===== src/rtl/lsu_pkg.sv =====
// Shared definitions for the load/store unit: access-size encodings, the
// read-modify-write FSM states and the byte-lane mask helper.
package lsu_pkg;

  localparam logic [1:0] SZ_BYTE    = 2'b00;
  localparam logic [1:0] SZ_HALF    = 2'b01;
  localparam logic [1:0] SZ_WORD    = 2'b10;
  localparam logic [1:0] SZ_ILLEGAL = 2'b11;

  typedef enum logic {
    IDLE   = 1'b0,
    RMW_WR = 1'b1
  } lsu_state_e;

  // Byte lanes touched by an access of the given size at the given lane.
  // A halfword always sits on lanes {lane[1],0} and {lane[1],1}.
  function automatic logic [3:0] lane_mask(input logic [1:0] size, input logic [1:0] lane);
    logic [3:0] m;
    m = 4'b0000;
    case (size)
      SZ_BYTE: m = 4'b0001 << lane;
      SZ_HALF: m = lane[1] ? 4'b1100 : 4'b0011;
      SZ_WORD: m = 4'b1111;
      default: m = 4'b0000;
    endcase
    return m;
  endfunction

endpackage


===== src/rtl/lsu_align.sv =====
// Combinational byte-lane datapath for the load/store unit.
// Ports:
//   rdata         word read from data memory
//   lane          addr[1:0] of the request
//   size          access size encoding
//   unsigned_load zero-extend when 1, sign-extend when 0
//   store_data    store operand (low byte/half used for sub-word stores)
//   load_ext      extracted and extended load value
//   merged        rdata with the target lanes replaced by store_data
module lsu_align
  import lsu_pkg::*;
(
  input  logic [31:0] rdata,
  input  logic [1:0]  lane,
  input  logic [1:0]  size,
  input  logic        unsigned_load,
  input  logic [31:0] store_data,
  output logic [31:0] load_ext,
  output logic [31:0] merged
);

  logic [4:0]  shift_amt;
  logic [31:0] shifted;
  logic [31:0] replicated;
  logic [3:0]  mask;

  always_comb begin
    // Halfwords are extracted from their aligned pair of lanes.
    shift_amt = (size == SZ_HALF) ? {lane[1], 4'b0000} : {lane, 3'b000};
    shifted   = rdata >> shift_amt;

    case (size)
      SZ_BYTE: load_ext = {{24{~unsigned_load & shifted[7]}}, shifted[7:0]};
      SZ_HALF: load_ext = {{16{~unsigned_load & shifted[15]}}, shifted[15:0]};
      default: load_ext = rdata;
    endcase

    // Replicating the operand across all lanes lets the mask pick the target.
    case (size)
      SZ_BYTE: replicated = {4{store_data[7:0]}};
      SZ_HALF: replicated = {2{store_data[15:0]}};
      default: replicated = store_data;
    endcase

    mask = lane_mask(size, lane);
    for (int i = 0; i < 4; i++) begin
      merged[8*i +: 8] = mask[i] ? replicated[8*i +: 8] : rdata[8*i +: 8];
    end
  end

endmodule


===== src/rtl/load_store_unit.sv =====
// Memory-stage front end to a word-wide data memory. Adds byte/halfword
// loads with sign/zero extension and byte/halfword stores through a
// two-cycle read-modify-write, flags illegal requests and registers load
// results toward MEM/WB.
// Ports:
//   clk, rst_n           clock, async active-low reset
//   req_valid/req_ready  request handshake; stall while valid & !ready
//   mem_read, mem_write  load / store request
//   size, unsigned_load  access size and extension mode
//   addr, store_data     byte address and store operand
//   load_data/load_valid registered load result and its one-cycle pulse
//   err                  one-cycle pulse for misaligned/illegal requests
//   dmem_*               data memory interface (address always word-aligned)
//
// state  | meaning
// IDLE   | accept a request; loads, word stores and errors finish here
// RMW_WR | write the merged word captured during the sub-word read phase
module load_store_unit
  import lsu_pkg::*;
#(
  parameter int ADDR_WIDTH = 32,
  parameter int DATA_WIDTH = 32
) (
  input  logic                  clk,
  input  logic                  rst_n,
  input  logic                  req_valid,
  output logic                  req_ready,
  input  logic                  mem_read,
  input  logic                  mem_write,
  input  logic [1:0]            size,
  input  logic                  unsigned_load,
  input  logic [ADDR_WIDTH-1:0] addr,
  input  logic [DATA_WIDTH-1:0] store_data,
  output logic [DATA_WIDTH-1:0] load_data,
  output logic                  load_valid,
  output logic                  err,
  output logic                  dmem_write,
  output logic [ADDR_WIDTH-1:0] dmem_address,
  output logic [DATA_WIDTH-1:0] dmem_write_data,
  input  logic [DATA_WIDTH-1:0] dmem_read_data
);

  lsu_state_e            state_q, state_d;
  logic [DATA_WIDTH-1:0] load_data_q, load_data_d;
  logic                  load_valid_q, load_valid_d;
  logic                  err_q, err_d;
  logic [DATA_WIDTH-1:0] merge_q, merge_d;
  logic [ADDR_WIDTH-1:0] addr_q, addr_d;

  logic [ADDR_WIDTH-1:0] addr_aligned;
  logic                  illegal;
  logic                  is_load;
  logic                  is_store;
  logic                  is_sub_store;
  logic [DATA_WIDTH-1:0] load_ext;
  logic [DATA_WIDTH-1:0] merged;

  assign addr_aligned = {addr[ADDR_WIDTH-1:2], 2'b00};

  assign illegal = req_valid &
                   ((size == SZ_ILLEGAL) |
                    (mem_read & mem_write) |
                    ((size == SZ_HALF) & addr[0]) |
                    ((size == SZ_WORD) & (addr[1:0] != 2'b00)));

  assign is_load      = req_valid & mem_read & ~mem_write & ~illegal;
  assign is_store     = req_valid & mem_write & ~mem_read & ~illegal;
  assign is_sub_store = is_store & (size != SZ_WORD);

  lsu_align u_align (
    .rdata         (dmem_read_data),
    .lane          (addr[1:0]),
    .size          (size),
    .unsigned_load (unsigned_load),
    .store_data    (store_data),
    .load_ext      (load_ext),
    .merged        (merged)
  );

  always_comb begin
    state_d         = state_q;
    load_data_d     = load_data_q;
    load_valid_d    = 1'b0;
    err_d           = 1'b0;
    merge_d         = merge_q;
    addr_d          = addr_q;
    req_ready       = 1'b1;
    dmem_write      = 1'b0;
    dmem_address    = '0;
    dmem_write_data = '0;

    case (state_q)
      IDLE: begin
        if (req_valid) begin
          dmem_address    = addr_aligned;
          dmem_write_data = store_data;
        end
        err_d = illegal;
        if (is_load) begin
          load_data_d  = load_ext;
          load_valid_d = 1'b1;
        end
        if (is_store && (size == SZ_WORD)) begin
          dmem_write = 1'b1;
        end
        if (is_sub_store) begin
          req_ready = 1'b0;
          merge_d   = merged;
          addr_d    = addr_aligned;
          state_d   = RMW_WR;
        end
      end
      RMW_WR: begin
        // Request inputs are held by upstream but not looked at here.
        dmem_write      = 1'b1;
        dmem_address    = addr_q;
        dmem_write_data = merge_q;
        state_d         = IDLE;
      end
      default: state_d = IDLE;
    endcase
  end

  always_ff @(posedge clk or negedge rst_n) begin
    if (!rst_n) begin
      state_q      <= IDLE;
      load_data_q  <= '0;
      load_valid_q <= 1'b0;
      err_q        <= 1'b0;
      merge_q      <= '0;
      addr_q       <= '0;
    end else begin
      state_q      <= state_d;
      load_data_q  <= load_data_d;
      load_valid_q <= load_valid_d;
      err_q        <= err_d;
      merge_q      <= merge_d;
      addr_q       <= addr_d;
    end
  end

  assign load_data  = load_data_q;
  assign load_valid = load_valid_q;
  assign err        = err_q;

endmodule


===== config.mk =====
export PLATFORM = asap7
export DESIGN_NAME = load_store_unit
export DESIGN_NICKNAME = d
export VERILOG_FILES = /design/src/rtl/lsu_pkg.sv /design/src/rtl/lsu_align.sv /design/src/rtl/load_store_unit.sv
export SDC_FILE = /design/constraint.sdc
export NUM_CORES = 1
export LEC_CHECK = 0
export BUFFER_PORTS_ARGS = -buffer_cell BUFx2_ASAP7_75t_R
export CAP_MARGIN = 40
export CORE_UTILIZATION = 50
export CORNER = TC
export CTS_CLUSTER_SIZE = 25
export DETAILED_ROUTE_END_ITERATION = 8
export HOLD_SLACK_MARGIN = 12.0
export PLACE_DENSITY = 0.78
export SYNTH_ARGS = -nofsm -noshare
export SYNTH_HDL_FRONTEND = slang
export SYNTH_SLANG_ARGS = --single-unit

===== constraint.sdc =====
# times in ps, capacitances in fF
create_clock -name clk -period 685 [get_ports clk]
set_input_delay 102.75 -clock clk [delete_from_list [all_inputs] [get_ports clk]]
set_output_delay 102.75 -clock clk [all_outputs]
set_load 2 [all_outputs]

### After elaboration in Yosys (flattened, before gate mapping)

Index checks and enable logic that the tools add are counted.

| storage, ports and cells | value |
|---|---|
| bits in registers | 97 |
| bits in latches | 0 |
| RAM bits | 0 |
| ROM bits | 0 |
| input port bits | 104 |
| memories | 0 |

| cells by class | value |
|---|---|
| add/subtract/negate cells | 0 |
| multipliers | 0 |
| divide/modulo/power cells | 0 |
| $lt $le $gt $ge | 0 |
| equal/unequal tests | 4 |
| shift operators | 2 |
| multiplexer cells | 22 |
| bitwise logic cells | 21 |
| reductions and logical operators | 5 |

Operators by type and width:

| operator | count |
|---|---|
| 32-bit case mux with 2 select lines | 4 |
| 32-bit two-way mux | 2 |
| 8-bit two-way mux | 4 |
| 32-bit by 5-bit >> shifter with 16-bit output | 1 |
| 1-bit bitwise AND | 13 |
| 4-bit case mux with 3 select lines | 1 |
| 4-bit two-way mux | 2 |
| 1-bit two-way mux | 7 |
| 1-bit inverter | 5 |
| 2-bit equality test (second input constant) | 2 |
| 1-bit case mux with 2 select lines | 2 |
| 2-bit AND reduction | 2 |
| 1-bit by 2-bit << shifter with 4-bit output (first input constant) | 1 |
| 1-bit bitwise OR | 3 |
| 2-bit by 1-bit equality test with 1-bit output (second input constant) | 1 |
| 2-bit zero test | 1 |
| 2-bit inequality test (second input constant) | 1 |
| 2-bit nonzero test | 1 |
| 1-bit logical AND | 1 |

### Logic depth before layout (Yosys ltp)

Gate-level depths: netlist (run 1).

| logic depth | value |
|---|---|
| depth after elaboration | 10 |
| mapped depth | 8 |
| gate-level depth less buffers | 6 |

### Cells and area by module

From an unflattened synthesis (run 1), not the netlist that was laid out.

| second synthesis, totals | value |
|---|---|
| cell total of the unflattened synthesis | 755 |
| area total of the unflattened synthesis | 96.636 um^2 |

By module, submodules not included:

| module | instances | cells an instance | area an instance (um^2) |
|---|---|---|---|
| load_store_unit | 1 | 516 | 73.906 |
| lsu_align | 1 | 239 | 22.730 |

### Least setup slack after synthesis (run 1)

No wires, ideal clock.

| path | value |
|---|---|
| kind | input -> output |
| start point | in size[1] |
| end point | out req_ready |
| arrival time | 281.7 ps |
| data required time | 582.2 ps |
| slack | 300.5 ps |
| cell stages on the path | 7 |
| path buffers | 3 |
| path through | BUFx4f AO21x1 OAI21x1 AND5x2 INVx3 BUFx6f BUFx6f |

| between the ends | value |
|---|---|
| cells in the longest elaborated chain, start to end | 10 |
| elaborated cells on any way between the ends | 15 |
| classes of those cells | eq/ne (4); mux (2); bitwise (9) |

Ends and longest elaborated chain:

| element | line | text |
|---|---|---|
| from (decl) | load_store_unit.sv:30 | `input logic [1:0] size,` |
| 2-bit equality test or 2-bit by 1-bit equality test with 1-bit output (tied branches) | load_store_unit.sv:61, load_store_unit.sv:63 |  |
| 1-bit bitwise OR or 1-bit bitwise AND (tied branches) | load_store_unit.sv:61, load_store_unit.sv:63 |  |
| 1-bit bitwise OR | load_store_unit.sv:62 | `(mem_read & mem_write) \|` |
| 1-bit bitwise OR | load_store_unit.sv:63 | `((size == SZ_HALF) & addr[0]) \|` |
| 1-bit bitwise AND | load_store_unit.sv:60 | `assign illegal = req_valid &` |
| 1-bit inverter | load_store_unit.sv:67 | `assign is_store = req_valid & mem_write & ~mem_read & ~illegal;` |
| 1-bit bitwise AND | load_store_unit.sv:67 |  |
| 1-bit bitwise AND (*) | load_store_unit.sv:68 | `assign is_sub_store = is_store & (size != SZ_WORD);` |
| 1-bit two-way mux (*) | load_store_unit.sv:106 | `if (is_sub_store) begin` |
| 1-bit two-way mux (*) | load_store_unit.sv:92 | `case (state_q)` |
| to (decl) | load_store_unit.sv:27 | `output logic req_ready,` |

Every way passes the cells marked *; elsewhere a longest branch is shown, timed or not.

### Final worst setup path (run 1)

| path | value |
|---|---|
| start point | reg state_q |
| end point | out req_ready |

| between the ends | value |
|---|---|
| cells in the longest elaborated chain, start to end | 1 |

Ends and longest elaborated chain:

| element | line | text |
|---|---|---|
| from (decl) | load_store_unit.sv:43 | `lsu_state_e state_q, state_d;` |
| from (signal assigned) | load_store_unit.sv:133 | `state_q <= state_d;` |
| 1-bit two-way mux | load_store_unit.sv:92 |  |

Every way passes these cells.

==> results.md, run 1 <==
- Worst flop-to-flop path startpoint: state_q
- Num rows: 50
- Finished Layout Cells: 1117
- Crit Path Class: reg -> out
- Core box area: 186 sq um
- Pre-CTS setup slack: 203 ps
- Total gr overflow: 0
- Min-Delay Path Class: in -> async
- Unique cell type count in the Yosys netlist: 34
- Final WS setup: 164 ps
- Critical Path RT: 582 ps
- Max-slew headroom: 36.7%
- RSZ-0062 raised after global routing: false
- CP Capture Type: output port
- Vias per inst: 7.50
- Post-DP Area: 113 sq um
- Register area share after synthesis: 38.5%
- Pin count of the biggest net entering global routing: 64
- Root buf cell: BUFx4
- Cell Pwr Density: 4460 nW/um^2
- Register bit count reported by yosys: 97
- FF-to-FF path depth: 8
- First-pass GRT wire length: 3890 um
- DR pass1 iterations: 4
- RePlAce Congestion: 0.588
- Avg Inst Size Synth: 0.127 sq um
- Max Cap Violations: 0
- CTS tree: built
- Crit path arrival time: 418 ps
- Vias in the first global route: 7354
- PortBufs: 201
- M3 routed WL: 1210 um
- Switch Pwr: 0.172 mW
- DR vias: 8380
- Die Wd: 15.8 um
- Dpl cells: 1102
- Final WL: 2570 um
- Worst Path Max Fanout: 53
- Capturing point of the worst reg2reg path: load_data[10]
- Endpoints failing setup: 0
- Share of cells above drive strength 1: 39.6%
- Full die area: 250 sq um
- CTS max path bufs: 2
- Worst-Margin Slew: 203 ps
- Status: completed
- Final HPWL DP: 1920 um
- M2 Routed Length: 861 um
- Clock sinks: 97
- Crit start category: flip-flop
- Minimum clock period: 521 ps
- Setup Skew: 4.17 ps
- H-tree depth: 3
- Detail Route M4 WL: 403 um
- Post-route cell area: 115 sq um
- Post-route DRC: 0
- Register area: 36.8 sq um
- Worst hold slack: 41.5 ps
- Switching part of the total: 33.5%
- DR iter-0 viols: 299
- Worst-Skew Late Latency: 67 ps
- Fill count: 1083
- Cts hold-fix bufs: 0
- Syn. warnings: 1
- Multi-input gate area: 48.7 sq um
- Fin crit share: 76.0%
- Worst vdd ir: 1470 uV
- Final hold vios: 0
- P&R area growth vs syn: 20.6%
- Synth Cell Area: 95.5 sq um
- Clk pwr share: 19.4%
- Net count, final: 1117
- Initial core utilization: 51.4%
- Clock transition at path regs: 28 ps
- # IOs: 204
- Post CTS Setup Buffer Count: 0
- Routed len/inst: 2.30 um
- Reg2Reg Setup Slack: 240 ps
- GRT Total Usage: 12.3%
- CTS Buf Count: 9
- Comb power frac: 37.9%
- Total power: 0.514 mW
- Max-slew violations: 0
- Die height: 15.8 um
- Pint: 0.341 mW
- P_leak: 80.9 nW
- Routed Antenna Nets: 0
- Diodes inserted: 0
- Util after Layout: 62.0%
- Fmax: 1920 MHz
- Resized Gates After CTS: 0
- Sequential power share: 42.7%
- Sum of negative setup slack: 0 ps
- Syn Inst Count: 755
cell usage in the layout, fill, tap and decap left out, types with 2 or more instances in the layout:
cell type / netlist / final
TIEHIx1: 1 / 97
OR3x1: 13 / 13
OR4x1: 16 / 16
INVx1: 112 / 111
BUFx3: 9 / 8
AND2x2: 82 / 82
BUFx10: 0 / 2
INVx2: 2 / 3
AO21x1: 119 / 119
OAI21x1: 2 / 2
DFFASRHQNx1: 97 / 97
NOR2x1: 6 / 6
OA22x2: 7 / 7
TIELOx1: 1 / 2
INVx3: 1 / 2
AO21x2: 4 / 4
AOI22x1: 16 / 16
OA21x2: 48 / 48
AND5x1: 2 / 2
BUFx4: 0 / 9
AND3x1: 40 / 40
OR2x2: 5 / 5
AO22x1: 44 / 44
BUFx2: 43 / 200
AO221x1: 6 / 6
OA211x2: 24 / 24
NAND2x1: 28 / 28
AO32x1: 14 / 14
critical path, cell delays in order, from the launching register on:
cell         delay (ps)
DFFASRHQNx1          76
BUFx3                50
AND2x4               52
AND5x2               52
INVx3                36
BUFx2                51
kinds of logic after synthesis:
| logic type | after synthesis | share of synthesized area [%] |
|---|---|---|
| other cells | 2 | 0.0916 |
| buf+inv | 174 | 10.4 |
| simple gates | 194 | 18.3 |
| compound gates | 288 | 32.7 |
| flops | 97 | 38.5 |
power groups by stage:
stage	registers [mW]	logic, mW	clock network, mW
3_5_place_dp	0.224	0.193	0
4_1_cts	0.219	0.194	0.101
5_1_grt	0.221	0.204	0.106
6_report	0.219	0.195	0.0998
2_1_floorplan	0.221	0.141	0
3_3_place_gp	0.223	0.191	0
final cells by class:
class                   count  area share [%]
flip-flops and latches     97            31.9
clock inverters             3           0.228
clock buffers              12            1.30
multi-input cells         482            42.3
tie cells                  99            3.76
well taps                 100            2.53
repair buffers            209            13.5
inverters                 115            4.43
flip-flops by register name, indices dropped and copies added (netlist names):
name	cells
load_valid	1
load_data	32
addr_q	30
state_q	1
merge_q	32
err	1
how the worst max path moves through the flow:
stage / to / cells after the start / from
CTS: req_ready / 5 / state_q
global route: req_ready / 5 / state_q
floorplan: req_ready / 7 / size[1]
detailed placement: req_ready / 6 / size[0]
finish: req_ready / 5 / state_q
global placement: req_ready / 6 / size[0]
Yosys cell counts:
library cell	count	area [sq um]
OA211x2	24	2.80
OA22x2	7	1.02
NOR2x1	6	0.525
BUFx4f	3	0.350
OR2x2	5	0.437
AND5x1	2	0.233
AO22x1	44	5.77
AO221x1	6	0.875
AND2x4	1	0.146
AOI22x1	16	2.33
DFFASRHQNx1	97	36.8
AND5x2	1	0.292
BUFx3	9	0.787
TIEHIx1	1	0.0437
OA21x2	48	4.90
OAI21x1	2	0.233
TIELOx1	1	0.0437
OR3x1	13	1.14
AO32x1	14	1.63
INVx2	2	0.117
BUFx6f	4	0.583
OA31x2	1	0.219
AO31x2	1	0.233
AND3x1	40	3.50
AO211x2	1	0.233
OR4x1	16	1.63
AND2x2	82	7.17
BUFx2	43	3.13
NAND2x1	28	2.45
INVx1	112	4.90
AOI21x1	1	0.117
INVx3	1	0.0729
AO21x2	4	0.408
AO21x1	119	10.4
metal layers:
layer  track usage (%)  part of all wire, %
M4                4.23                   16
M3                24.1                   47
M6                   0                    0
M5                2.96                  3.7
M2                28.8                   33
M7                   0                    0
(Power assumes the default switching activity.)
==> run 2, diff against run 1 <==
--- a/config.mk
+++ b/config.mk
@@ -7,12 +7,12 @@
 export LEC_CHECK = 0
 export BUFFER_PORTS_ARGS = -buffer_cell BUFx2_ASAP7_75t_R
 export CAP_MARGIN = 40
-export CORE_UTILIZATION = 50
+export CORE_UTILIZATION = 49
 export CORNER = TC
 export CTS_CLUSTER_SIZE = 25
 export DETAILED_ROUTE_END_ITERATION = 8
 export HOLD_SLACK_MARGIN = 12.0
-export PLACE_DENSITY = 0.78
+export PLACE_DENSITY = 0.8
 export SYNTH_ARGS = -nofsm -noshare
 export SYNTH_HDL_FRONTEND = slang
 export SYNTH_SLANG_ARGS = --single-unit
==> constraint.sdc (replaced) <==
# times in ps, capacitances in fF
create_clock -name clk -period 470 [get_ports clk]
set_input_delay 70.5 -clock clk [delete_from_list [all_inputs] [get_ports clk]]
set_output_delay 70.5 -clock clk [all_outputs]
set_load 2 [all_outputs]
==> results.md, run 2 (synthesized netlist as in run 1, its figures left out) <==
- M3 routed WL: 1120 um
- Post-route DRC: 0
- Final WL: 2530 um
- Total gr overflow: 0
- Final HPWL DP: 1910 um
- Share of cells above drive strength 1: 39.9%
- Net count, final: 1121
- Top cell family by delay on the critical path: simple AND/OR/NAND/NOR gates
- DR iter-0 viols: 190
- Sum of negative setup slack: 0 ps
- Vias in the first global route: 7356
- Die Wd: 16.0 um
- CTS max path bufs: 2
- Die height: 16.0 um
- GRT Total Usage: 11.7%
- Diodes inserted: 0
- Routed Antenna Nets: 0
- Worst vdd ir: 1890 uV
- Leading cell type in the layout, fill and taps excluded: BUFx2
- CTS tree: built
- Minimum clock period: 422 ps
- Fill count: 1111
- RSZ-0062 raised after global routing: false
- Critical Path End: req_ready
- Vias per inst: 7.27
- Worst Path Buf+Inv: 2
- Worst-Margin Slew: 135 ps
- Worst Path Max Fanout: 40
- Reg2Reg Setup Slack: 84 ps
- DR vias: 8168
- DR pass1 iterations: 4
- Routed len/inst: 2.25 um
- Full die area: 255 sq um
- Min-Delay Path Class: in -> async
- M3 Usage GRT: 21.4%
- Max-slew violations: 0
- Fin crit share: 89.7%
- CTS Buf Count: 9
- Detail Route M4 WL: 406 um
- Most frequent cells in the layout: 202 x BUFx2, 119 x AO21x1, 111 x INVx1, 97 x DFFASRHQNx1, 97 x TIEHIx1
- Max Cap Violations: 0
- Post CTS Setup Buffer Count: 0
- P&R area growth vs syn: 21.3%
- FF-to-FF path depth: 6
- Root buf cell: BUFx4
- Cell Pwr Density: 6470 nW/um^2
- Max incr delay on CP: 103 ps
- Crit path arrival time: 351 ps
- Crit-path slowest cell: DFFASRHQNx1
- Core box area: 192 sq um
- Num rows: 51
- Final hold vios: 0
- Worst flop-to-flop path startpoint: state_q
- Endpoints failing setup: 0
- GR Util M2: 27.7%
- Clock transition at path regs: 28 ps
- First-pass GRT wire length: 3880 um
- M4 usage: 4.58%
- Dpl cells: 1106
- # IOs: 204
- Finished Layout Cells: 1124
- Crit Path Class: reg -> out
- P_leak: 82.1 nW
- Critical Path RT: 400 ps
- Max-slew headroom: 58.0%
- PortBufs: 201
- Cells along the critical path: AND2x4 -> AND5x2 -> INVx3 -> BUFx2
- Pin count of the biggest net entering global routing: 60
- CP Capture Type: output port
- Busiest grt layer: M2
- Clock sinks: 97
- Capturing point of the worst reg2reg path: load_data[11]
- Status: completed
- Initial core utilization: 49.8%
- RePlAce Congestion: 0.575
- Worst-Skew Late Latency: 66 ps
- Critical Path Start: state_q
- Fmax: 2370 MHz
- M2 Routed Length: 885 um
- Setup Skew: 3.84 ps
- Resized Gates After CTS: 0
- H-tree depth: 3
- Crit path depth: 4
- Crit start category: flip-flop
-- run 2: cell count changes in the layout (fill, tap and decap cells not counted) --
| cell | delta |
|---|---|
| BUFx2 | +2 |
| BUFx3 | -1 |
| BUFx6f | +4 |
| INVx4 | +1 |
| INVx5 | -1 |
-- run 2: metrics by stage --
step	power (mW)	cell area (sq um)	hold WS [ps]	setup WS, ps	utilization, %
CTS	0.750	115	27.0	52.8	60.2
global route	0.774	116	19.3	37.7	60.4
floorplan	0.528	99.8	49.3	150	-
detailed placement	0.607	114	57.5	77.0	59.2
finish	0.750	116	21.6	48.4	60.4
global placement	0.604	114	57.7	79.6	59.2
-- run 2: worst min-delay path by stage --
| stage | from | to | slack [ps] |
|---|---|---|---|
| 6_report | rst_n | addr_q[5] | 22 |
| 5_1_grt | rst_n | addr_q[5] | 19 |
| 4_1_cts | dmem_read_data[12] | load_data[12] | 27 |
| 3_5_place_dp | load_data[13] | load_data[13] | 57 |
| 3_3_place_gp | load_data[11] | load_data[11] | 58 |
| 2_1_floorplan | rst_n | addr_q[10] | 49 |
-- run 2: cell type report --
cell class,instances,area [sq um],area share (%)
clock buffer,13,1.57,1.36
clock inverter,3,0.248,0.214
inverter,115,5.10,4.40
multi-input combinational,482,48.7,42.0
sequential,97,36.8,31.7
tap,102,2.97,2.57
tie,99,4.33,3.74
timing repair buffer,213,16.2,14.0
-- run 2: layer usage --
| layer | vias up | share of wire [%] |
|---|---|---|
| M3 | 766 | 44 |
| M1 | 3033 | - |
| M7 | - | 0 |
| M6 | 0 | 0 |
| M5 | 0 | 4.7 |
| M2 | 4262 | 35 |
| M4 | 107 | 16 |
-- run 2: timing repair --
| action | in CTS | in global routing |
|---|---|---|
| endpoints found under the hold margin | 0 | 28 |
| setup endpoints to repair | 0 | 0 |
| hold buffers | 0 | 1 |
-- run 2: report_power, final --
group          internal [mW]  switching (mW)  leakage, nW
Combinational          0.142           0.143         62.8
Clock                 0.0644          0.0822         2.28
Sequential             0.294          0.0247         17.0
==> run 3, diff against run 2 <==
--- a/config.mk
+++ b/config.mk
@@ -7,12 +7,11 @@
 export LEC_CHECK = 0
 export BUFFER_PORTS_ARGS = -buffer_cell BUFx2_ASAP7_75t_R
 export CAP_MARGIN = 40
-export CORE_UTILIZATION = 49
+export CORE_UTILIZATION = 30
 export CORNER = TC
-export CTS_CLUSTER_SIZE = 25
 export DETAILED_ROUTE_END_ITERATION = 8
 export HOLD_SLACK_MARGIN = 12.0
-export PLACE_DENSITY = 0.8
+export PLACE_DENSITY = 0.55
 export SYNTH_ARGS = -nofsm -noshare
 export SYNTH_HDL_FRONTEND = slang
 export SYNTH_SLANG_ARGS = --single-unit
==> results.md, run 3 (synthesized netlist as in run 1, its figures left out) <==
- Status: completed
- Pint: 0.492 mW
- M2 Routed Length: 1160 um
- Final WL: 2930 um
- Vias per inst: 7.07
- Fin crit share: 94.5%
- Pre-CTS setup slack: 67.6 ps
- Diodes inserted: 0
- Num rows: 65
- P&R area growth vs syn: 21.8%
- Fill count: 1674
- Routed len/inst: 2.54 um
- Cell Pwr Density: 6370 nW/um^2
- Fmax: 2250 MHz
- M3 routed WL: 1330 um
- Detail Route M4 WL: 335 um
- DR vias: 8151
- Sequential power share: 42.9%
- Net count, final: 1123
- Crit start category: flip-flop
- Full die area: 394 sq um
- Max-slew violations: 0
- Core box area: 312 sq um
- DR iter-0 viols: 256
- Routed Antenna Nets: 0
- Register area: 36.8 sq um
- Clk pwr share: 18.4%
- Initial core utilization: 30.6%
- Multi-input gate area: 48.7 sq um
- Die Wd: 19.8 um
- Max-slew headroom: 54.8%
- Worst Path Max Fanout: 40
- Max incr delay on CP: 111 ps
- CP Capture Type: output port
- Endpoints failing setup: 0
- Vias in the first global route: 7264
- Switch Pwr: 0.249 mW
- Final HPWL DP: 2220 um
- CTS Buf Count: 9
- CTS tree: built
- Critical Path RT: 400 ps
- Worst-Margin Slew: 145 ps
- Crit path arrival time: 374 ps
- Cells along the critical path: AND2x4 -> AND5x2 -> INVx3 -> BUFx2
- Resized Gates After CTS: 0
- Crit-path slowest cell: DFFASRHQNx1
- Comb power frac: 38.7%
- Most frequent cells in the layout: 203 x BUFx2, 119 x AO21x1, 111 x INVx1, 97 x DFFASRHQNx1, 97 x TIEHIx1
- Clock transition at path regs: 29 ps
- Pin count of the biggest net entering global routing: 66
- Crit Path Class: reg -> out
- Final WS setup: 25.9 ps
- Worst vdd ir: 1890 uV
- # IOs: 204
- Worst-Skew Late Latency: 66 ps
- Root buf cell: BUFx4
- CTS max path bufs: 2
- First-pass GRT wire length: 4290 um
- RSZ-0062 raised after global routing: false
- RePlAce Congestion: 0.563
- Die height: 19.8 um
- Post CTS Setup Buffer Count: 0
- Final hold vios: 0
- Post-route DRC: 0
- Total gr overflow: 0
- H-tree depth: 3
- Clock sinks: 97
- GRT Total Usage: 8.88%
- Sum of negative setup slack: 0 ps
- Min-Delay Path Class: in -> async
- Leading cell type in the layout, fill and taps excluded: BUFx2
- Switching part of the total: 33.6%
- Max Cap Violations: 0
- DR pass1 iterations: 4
- Reg2Reg Setup Slack: 86 ps
- Minimum clock period: 444 ps
- P_leak: 81.5 nW
- Setup Skew: 4.28 ps
- PortBufs: 201
- Share of cells above drive strength 1: 40.0%
## run 3: path summary, 6_finish.rpt
check                                  start            end  cells past startpoint
max                                  state_q      req_ready                      4
min                                    rst_n   load_data[1]                      2
max reg2reg                          state_q  load_data[11]                      6
min reg2reg                     load_data[8]   load_data[8]                      1
max in group asynchronous              rst_n     addr_q[31]                      3
min in group clk           dmem_read_data[8]   load_data[8]                      3
## run 3: layout make-up
class / count / share of cell area, %
clock inverters: 2 / 0.125
inverters: 115 / 4.39
repair buffers: 215 / 13.8
tie cells: 99 / 3.72
well taps: 130 / 3.26
multi-input cells: 482 / 41.9
flip-flops and latches: 97 / 31.6
clock buffers: 13 / 1.24
## run 3: per-layer routing
metal / part of all wire [%] / GRT usage [%] / vias to the layer above
M2: 40 / 21.2 / 4462
M3: 45 / 17.1 / 556
M7: 0 / 0 / -
M1: - / - / 3036
M4: 11 / 3.29 / 97
M5: 3.3 / 1.88 / 0
M6: 0 / 0 / 0
## run 3: repair_timing
action,in CTS,in global routing
hold endpoints to repair,4,0
setup endpoints to repair,0,0
hold buffers,1,0
## run 3: metrics by stage
step | hold slack (ps) | area [sq um] | std cells | utilization (%) | total power [mW]
2_1_floorplan | 49.3 | 99.8 | 852 | - | 0.528
3_3_place_gp | 57.9 | 115 | 1137 | 36.8 | 0.611
3_5_place_dp | 57.0 | 115 | 1137 | 36.8 | 0.612
4_1_cts | 25.4 | 116 | 1153 | 37.3 | 0.747
5_1_grt | 21.6 | 116 | 1153 | 37.3 | 0.771
6_report | 24.8 | 116 | 1153 | 37.3 | 0.741
## run 3: power groups by stage
stage                     clock (mW)  sequential [mW]  combinational, mW
after floorplan                    0            0.322              0.206
after global placement             0            0.325              0.286
after detailed placement           0            0.325              0.286
after CTS                      0.141            0.319              0.288
after global routing           0.147            0.321              0.303
final                          0.136            0.318              0.287
## run 3: worst max-delay path, delay by kind of cell, from the launching register on
family,cells,cell delay [ps]
buffers and inverters,2,73
DFF,1,111
and+or+nand+nor,2,110
